**src/rtl/ariane_ace_pkg.sv**
```systemverilog
// Shared ACE snoop definitions: AC snoop type encodings, CR response bit
// positions, cache-line geometry and the snoop initiator FSM state type.
package ariane_ace;

   // Cache line geometry; the snoop data channel moves one line as LINE_BEATS beats.
   localparam int unsigned DCACHE_LINE_WIDTH = 128;
   localparam int unsigned CD_BEAT_WIDTH     = 64;
   localparam int unsigned LINE_BEATS        = DCACHE_LINE_WIDTH / CD_BEAT_WIDTH;

   // AC channel snoop types
   localparam logic [3:0] AC_READ_ONCE             = 4'b0000;
   localparam logic [3:0] AC_READ_SHARED           = 4'b0001;
   localparam logic [3:0] AC_READ_CLEAN            = 4'b0010;
   localparam logic [3:0] AC_READ_NOT_SHARED_DIRTY = 4'b0011;
   localparam logic [3:0] AC_READ_UNIQUE           = 4'b0111;
   localparam logic [3:0] AC_CLEAN_SHARED          = 4'b1000;
   localparam logic [3:0] AC_CLEAN_INVALID         = 4'b1001;
   localparam logic [3:0] AC_MAKE_INVALID          = 4'b1101;

   // CR channel response bit positions
   localparam int unsigned CR_DATA_TRANSFER = 0;
   localparam int unsigned CR_ERROR         = 1;
   localparam int unsigned CR_PASS_DIRTY    = 2;
   localparam int unsigned CR_IS_SHARED     = 3;
   localparam int unsigned CR_WAS_UNIQUE    = 4;

   typedef enum logic [2:0] {
      IDLE,
      SEND_AC,
      WAIT_CR,
      RECV_CD,
      RESP
   } snoop_state_e;

endpackage

```
**src/rtl/snoop_initiator.sv**
```systemverilog
// ACE snoop initiator: accepts one snoop request, issues it on AC, collects
// the CR response and (when DataTransfer is set) the CD line, then presents
// the result on the rsp channel.
// Optional CR/CD watchdog: define SNOOP_INITIATOR_TIMEOUT_EN.
module snoop_initiator
   import ariane_ace::*;
#(
   parameter int unsigned AddrWidth     = 64,
   parameter int unsigned DataWidth     = 64,
   parameter int unsigned LineBeats     = ariane_ace::LINE_BEATS,
   parameter int unsigned TimeoutCycles = 1024
) (
   input  logic                           clk_i,
   input  logic                           rst_ni,
   // request
   input  logic                           req_valid_i,
   output logic                           req_ready_o,
   input  logic [AddrWidth-1:0]           req_addr_i,
   input  logic [3:0]                     req_snoop_i,
   // snoop address channel
   output logic                           ac_valid_o,
   input  logic                           ac_ready_i,
   output logic [AddrWidth-1:0]           ac_addr_o,
   output logic [3:0]                     ac_snoop_o,
   output logic [2:0]                     ac_prot_o,
   // snoop response channel
   input  logic                           cr_valid_i,
   output logic                           cr_ready_o,
   input  logic [4:0]                     cr_resp_i,
   // snoop data channel
   input  logic                           cd_valid_i,
   output logic                           cd_ready_o,
   input  logic [DataWidth-1:0]           cd_data_i,
   input  logic                           cd_last_i,
   // response
   output logic                           rsp_valid_o,
   input  logic                           rsp_ready_i,
   output logic [4:0]                     rsp_resp_o,
   output logic [LineBeats*DataWidth-1:0] rsp_data_o,
   output logic                           rsp_err_o
);

   localparam int unsigned LineWidth = LineBeats * DataWidth;
   localparam int unsigned LineBytes = LineWidth / 8;
   localparam int unsigned BeatWidth = (LineBeats > 1) ? $clog2(LineBeats) : 1;
   localparam logic [AddrWidth-1:0] LineMask = ~(AddrWidth'(LineBytes) - AddrWidth'(1));

   if ((LineBytes & (LineBytes - 1)) != 0) begin : g_bad_line
      $error("LineBeats*DataWidth/8 must be a power of two");
   end
   if (TimeoutCycles < 2) begin : g_bad_timeout
      $error("TimeoutCycles must be at least 2");
   end

   snoop_state_e           state_q, state_d;
   logic [AddrWidth-1:0]   addr_q;
   logic [3:0]             snoop_q;
   logic [4:0]             resp_q;
   logic [LineWidth-1:0]   data_q;
   logic                   err_q;
   logic [BeatWidth-1:0]   beat_q;
   logic                   last_beat;
   logic                   timer_hit;
   logic                   timeout;

   assign last_beat = (beat_q == BeatWidth'(LineBeats - 1));

   // State register.
   always_ff @(posedge clk_i or negedge rst_ni) begin
      // NOTE: clocked state uses non-blocking assignments so every register
      // samples pre-edge values regardless of block ordering.
      if (!rst_ni) state_q <= IDLE;
      else         state_q <= state_d;
   end

   // Next-state and channel handshake outputs.
   always_comb begin
      // NOTE: every output gets a default before the case so no path leaves
      // a signal unassigned, which would infer a latch.
      state_d     = state_q;
      req_ready_o = 1'b0;
      ac_valid_o  = 1'b0;
      cr_ready_o  = 1'b0;
      cd_ready_o  = 1'b0;
      rsp_valid_o = 1'b0;
      timeout     = 1'b0;
      unique case (state_q)
         IDLE: begin
            req_ready_o = 1'b1;
            if (req_valid_i) state_d = SEND_AC;
         end
         SEND_AC: begin
            ac_valid_o = 1'b1;
            if (ac_ready_i) state_d = WAIT_CR;
         end
         WAIT_CR: begin
            cr_ready_o = 1'b1;
            if (cr_valid_i) begin
               state_d = cr_resp_i[CR_DATA_TRANSFER] ? RECV_CD : RESP;
            end else if (timer_hit) begin
               timeout = 1'b1;
               state_d = RESP;
            end
         end
         RECV_CD: begin
            cd_ready_o = 1'b1;
            if (cd_valid_i) begin
               // an early last ends the line short; a missing last still ends it
               if (last_beat || cd_last_i) state_d = RESP;
            end else if (timer_hit) begin
               timeout = 1'b1;
               state_d = RESP;
            end
         end
         RESP: begin
            rsp_valid_o = 1'b1;
            if (rsp_ready_i) state_d = IDLE;
         end
         default: state_d = IDLE;
      endcase
   end

   // Request, response and line capture.
   always_ff @(posedge clk_i or negedge rst_ni) begin
      // NOTE: the line buffer is reset because rsp_data_o must read zero out
      // of reset and for responses that carry no data.
      if (!rst_ni) begin
         addr_q  <= '0;
         snoop_q <= '0;
         resp_q  <= '0;
         data_q  <= '0;
         err_q   <= 1'b0;
         beat_q  <= '0;
      end else begin
         unique case (state_q)
            IDLE: begin
               if (req_valid_i) begin
                  addr_q  <= req_addr_i & LineMask;
                  snoop_q <= req_snoop_i;
                  resp_q  <= '0;
                  data_q  <= '0;
                  err_q   <= 1'b0;
               end
            end
            WAIT_CR: begin
               if (cr_valid_i) begin
                  resp_q <= cr_resp_i;
                  err_q  <= cr_resp_i[CR_ERROR];
                  beat_q <= '0;
               end else if (timeout) begin
                  resp_q <= '0;
                  err_q  <= 1'b1;
               end
            end
            RECV_CD: begin
               if (cd_valid_i) begin
                  data_q[beat_q*DataWidth +: DataWidth] <= cd_data_i;
                  beat_q <= beat_q + BeatWidth'(1);
                  // last must coincide exactly with the final beat of the line
                  if (last_beat ^ cd_last_i) err_q <= 1'b1;
               end else if (timeout) begin
                  resp_q <= '0;
                  err_q  <= 1'b1;
               end
            end
            default: ;
         endcase
      end
   end

`ifdef SNOOP_INITIATOR_TIMEOUT_EN
   localparam int unsigned TimerWidth = $clog2(TimeoutCycles);
   logic [TimerWidth-1:0] timer_q;

   assign timer_hit = ((state_q == WAIT_CR) || (state_q == RECV_CD)) &&
                      (timer_q == TimerWidth'(TimeoutCycles - 1));

   // Watchdog: restarts on every state change, counts while waiting on CR/CD.
   always_ff @(posedge clk_i or negedge rst_ni) begin
      if (!rst_ni)                                           timer_q <= '0;
      else if (state_d != state_q)                           timer_q <= '0;
      else if ((state_q == WAIT_CR) || (state_q == RECV_CD)) timer_q <= timer_q + TimerWidth'(1);
   end
`else
   assign timer_hit = 1'b0;
`endif

   assign ac_addr_o  = addr_q;
   assign ac_snoop_o = snoop_q;
   assign ac_prot_o  = 3'b000;
   assign rsp_resp_o = resp_q;
   assign rsp_data_o = data_q;
   assign rsp_err_o  = err_q;

endmodule
```
**config.mk**
```make
export PLATFORM = asap7
export DESIGN_NAME = snoop_initiator
export DESIGN_NICKNAME = d
export VERILOG_FILES = /design/src/rtl/ariane_ace_pkg.sv /design/src/rtl/snoop_initiator.sv
export SDC_FILE = /design/constraint.sdc
export NUM_CORES = 1
export LEC_CHECK = 0
export BUFFER_PORTS_ARGS = -buffer_cell BUFx2_ASAP7_75t_R
export CORE_ASPECT_RATIO = 0.8
export CORE_MARGIN = 2
export CORE_UTILIZATION = 46
export CORNER = BC
export CTS_CLUSTER_SIZE = 40
export DETAILED_ROUTE_END_ITERATION = 8
export PLACE_DENSITY = 0.77
export SKIP_LAST_GASP = 1
export SLEW_MARGIN = 10
export SYNTH_ARGS = -nofsm -noshare
export SYNTH_HDL_FRONTEND = slang
export SYNTH_SLANG_ARGS = --single-unit
```
**constraint.sdc**
```tcl
# times in ps, capacitances in fF
create_clock -name clk_i -period 160 [get_ports clk_i]
set_input_delay 24 -clock clk_i [delete_from_list [all_inputs] [get_ports clk_i]]
set_output_delay 24 -clock clk_i [all_outputs]
set_load 3 [all_outputs]
```
==> run summary <==
By area, the combinational part of the netlist is dominated by compound AO/OA/AOI/OAI gates. Synthesis inferred 202 register bits. The final design instance area without fill is 245 sq um, and the number of slew-limit violations in the final report is 0. Detailed routing placed a total of 3.49 mm of wire on M3.

The tools report the clock tree root buffer cell as BUFx4_ASAP7_75t_R. Detailed placement ended at an HPWL of 3.04 mm. The fraction of the yosys area taken by sequential cells came out at 57.7%.

The logs give 0 for the number of antenna-violating nets in the routed design and 1.68 mm for the length of routed wiring on M2. In this run the tightest slew margin relative to its limit is 77.2%. In the layout the commonest cells are BUFx2_ASAP7_75t_R, BUFx3_ASAP7_75t_R, DFFASRHQNx1_ASAP7_75t_R, TIEHIx1_ASAP7_75t_R, INVx1_ASAP7_75t_R. The most critical setup path has its endpoint at rsp_valid_o. After the last flow step, the layout net total stands at 2317. The clock reaches the later pin of the worst-skew pair after 71 ps. The number of detailed-route iterations in the first pass was 4; the mean routed wirelength per cell was 3.04 um. The clock-pin slew of the registers on the worst-case setup and hold paths was 14 ps; the core outline area was 281 sq um. The largest driver fanout on the critical path works out to 6. Total of warnings raised by yosys: 1. Initial core utilization: 47.3%. In this run the cell area of the synthesized design comes to 133 sq um. The die height came out at 19.2 um. TritonCTS built the clock tree. The final route contains 16224 vias. The run gives 0 as the count of max-cap constraint violations. I/O pin count: 355. The leakage power was 0.148 uW. Counting instances, the worst hold path has a depth of 5.

The most critical setup path has its startpoint at state_q[1]. Cell depth of the worst flop-to-flop path: 8. The tools report the post-route setup TNS as -9451 ps. Global routing finished with a remaining overflow of 0. Wire length of the first global-routing pass: 8.46 mm. The iteration-0 DRC count of the detailed router came out at 423. The run gives 195 ps as the arrival time at the worst endpoint.

At the pin with the least slew margin, the transition time is 72.8 ps. In this run, CTS created clock tree buffers numbering 23. DFFASRHQNx1_ASAP7_75t_R takes more of the synthesized area than any other cell. The worst setup path is launched from a register.

The cell count after synthesis was 911; the fraction of final layout cells sized beyond drive strength 1 was 59.7%. Once placement finished, the instance area stood at 171 sq um. The worst setup path is captured at a primary output.

The share of the synthesized netlist area taken by xor and xnor gates is 0.121%, and the share of the clock period used by the worst path is 137%. In this run the critical register-to-register path is captured at rsp_data_o[95]. The library cell used most frequently in the layout, excluding fill and tap cells, is BUFx2_ASAP7_75t_R. The run finished, with violations left.

In this run the critical register-to-register path is launched from state_q[0]. The number of global-route vias before repair was 13531. By area the synthesized netlist is led by DFFASRHQNx1_ASAP7_75t_R, AND3x1_ASAP7_75t_R, AO21x2_ASAP7_75t_R. The final-report setup violation count is 390. The pin count of the biggest net entering global routing came out at 26. The synthesized netlist devotes 15.2% of its cell area to simple gates. For the required time at the endpoint of the critical path, the log shows 136 ps. Reg-to-reg setup timing slack: -55 ps. The maximum clock frequency is 4.56 GHz. The synthesis-to-layout area growth was 84.6%; the H-tree level count was 1. The most used flip-flop cell after synthesis was DFFASRHQNx1_ASAP7_75t_R.

The number of antenna diodes in the final layout is 0. The logs give 0 for the final hold violation count and 5.75 ps for the clock skew after layout. The total routing resource utilization after global routing is 15.5%.

Of the total synthesized cell area, the portion taken by full adders, half adders and majority gates is 0%. Counting I/O delays and the setup requirement, the final critical path takes 219 ps. Counting every sink on the clock net gives 202. The checks that failed: negative setup slack. Setup repair after global routing could not meet its margin everywhere. The fraction of the mapped netlist area in compound gates is 15.5%. The smallest setup slack after layout came out at -59.2 ps.

At the end of routability-driven placement, the weighted congestion stood at 0.585. The maximum resistive drop on vdd is 0.0158 V, and the floorplan die area is 441 sq um. The logs give 55 for the cell row count and 12300 uW for the total power of the final layout. Each instance of the synthesized netlist takes up on average 0.146 sq um.

After detailed routing, the total wire length is 6.97 mm. The pre-CTS worst setup slack is -28.0 ps, and the top cell type's share of synthesized area is 57.7%. The floorplan step set the die width to 23.0 um. The number of different library cells used by synthesis comes to 31.

The M4 wirelength from detailed routing was 1.20 mm. The critical path class is register to primary output. Using the TritonRoute via totals, the vias-per-cell ratio works out to 7.07. The worst hold path belongs to the class input pin to register. For this run, asynchronously set or reset flops after synthesis account for 100%. Power spread over the standard cell area amounts to 50100 nW/um^2.

The DRC violation count after routing is 0. Buffers placed on the I/O ports in this run total 343. The tightest hold path in the finished design has a slack of 2.26 ps.

The tools report the deepest clock path buffer count as 3.
## critical path: stages (launching register included)
cell and delay [ps]:
DFFASRHQNx1_ASAP7_75t_R 45, BUFx3_ASAP7_75t_R 20, BUFx3_ASAP7_75t_R 20, AND3x1_ASAP7_75t_R 21, BUFx3_ASAP7_75t_R 16
## layer usage
metal / global-route usage, % / share of wire [%] / up-vias
M7: 0 / 0.14 / -
M5: 5.20 / 8.3 / 10
M3: 34.4 / 50 / 2334
M1: - / - / 5160
M4: 5.98 / 17 / 476
M2: 29.6 / 24 / 8240
M6: 0.489 / 0.32 / 4
## sequential cells by signal, indices dropped and copies added, names as in the netlist
register    cells
ac_snoop_o      4
ac_addr_o      60
state_q         3
rsp_data_o    128
rsp_resp_o      5
rsp_err_o       1
beat_q          1
## synthesized netlist by cell type (all sizes together), types with 2 or more instances
cell       instances
OR4                2
INV              203
AND2               4
AND3             137
NOR2              66
OAI21              2
NOR3               5
OA21               4
BUF               66
AO21             204
DFFASRHQN        202
NAND2              6
## final cells by class
cell class / instances / area, sq um
inverters: 203 / 9.00
clock inverters: 1 / 0.0729
tie cells: 209 / 9.14
multi-input cells: 443 / 45.4
well taps: 110 / 3.21
clock buffers: 37 / 5.76
flip-flops and latches: 202 / 76.6
fillers: 823 / 35.6
repair buffers: 1090 / 95.9
## worst min-delay path by stage
| stage | startpoint | end | slack, ps |
|---|---|---|---|
| 5_1_grt | cd_data_i[22] | rsp_data_o[86] | -2 |
| 6_report | req_addr_i[24] | ac_addr_o[24] | 2 |
| 3_3_place_gp | rst_ni | ac_addr_o[48] | 36 |
| 3_5_place_dp | rst_ni | ac_addr_o[48] | 34 |
| 2_1_floorplan | rst_ni | ac_addr_o[10] | 7 |
| 4_1_cts | req_addr_i[49] | ac_addr_o[49] | -13 |
## cell families after synthesis
kind of cell    count (synthesis)
compound gates                215
xor+xnor                        1
buf+inv                       269
flops                         202
other cells                     2
simple gates                  222
## power breakdown
part,leakage [uW],total [uW],internal (uW),switching [uW]
registers,0.0213,2830,2450,380
logic,0.122,7830,4100,3740
clock network,0.00495,1630,909,718
## per-stage QoR
stage               instances  utilization [%]
floorplan                1118                -
global placement         1566             61.0
detailed placement       1566             61.0
CTS                      2141             81.5
global route             2295             87.3
finish                   2295             87.3
## repair_timing
action	in CTS	in global routing
resized for setup	355	91
setup endpoints to repair	405	405
cloned	38	10
hold endpoints to repair	315	64
pin swaps	117	68
setup buffers	141	100
hold buffers	358	62
Power figures use the tool's default switching activity.
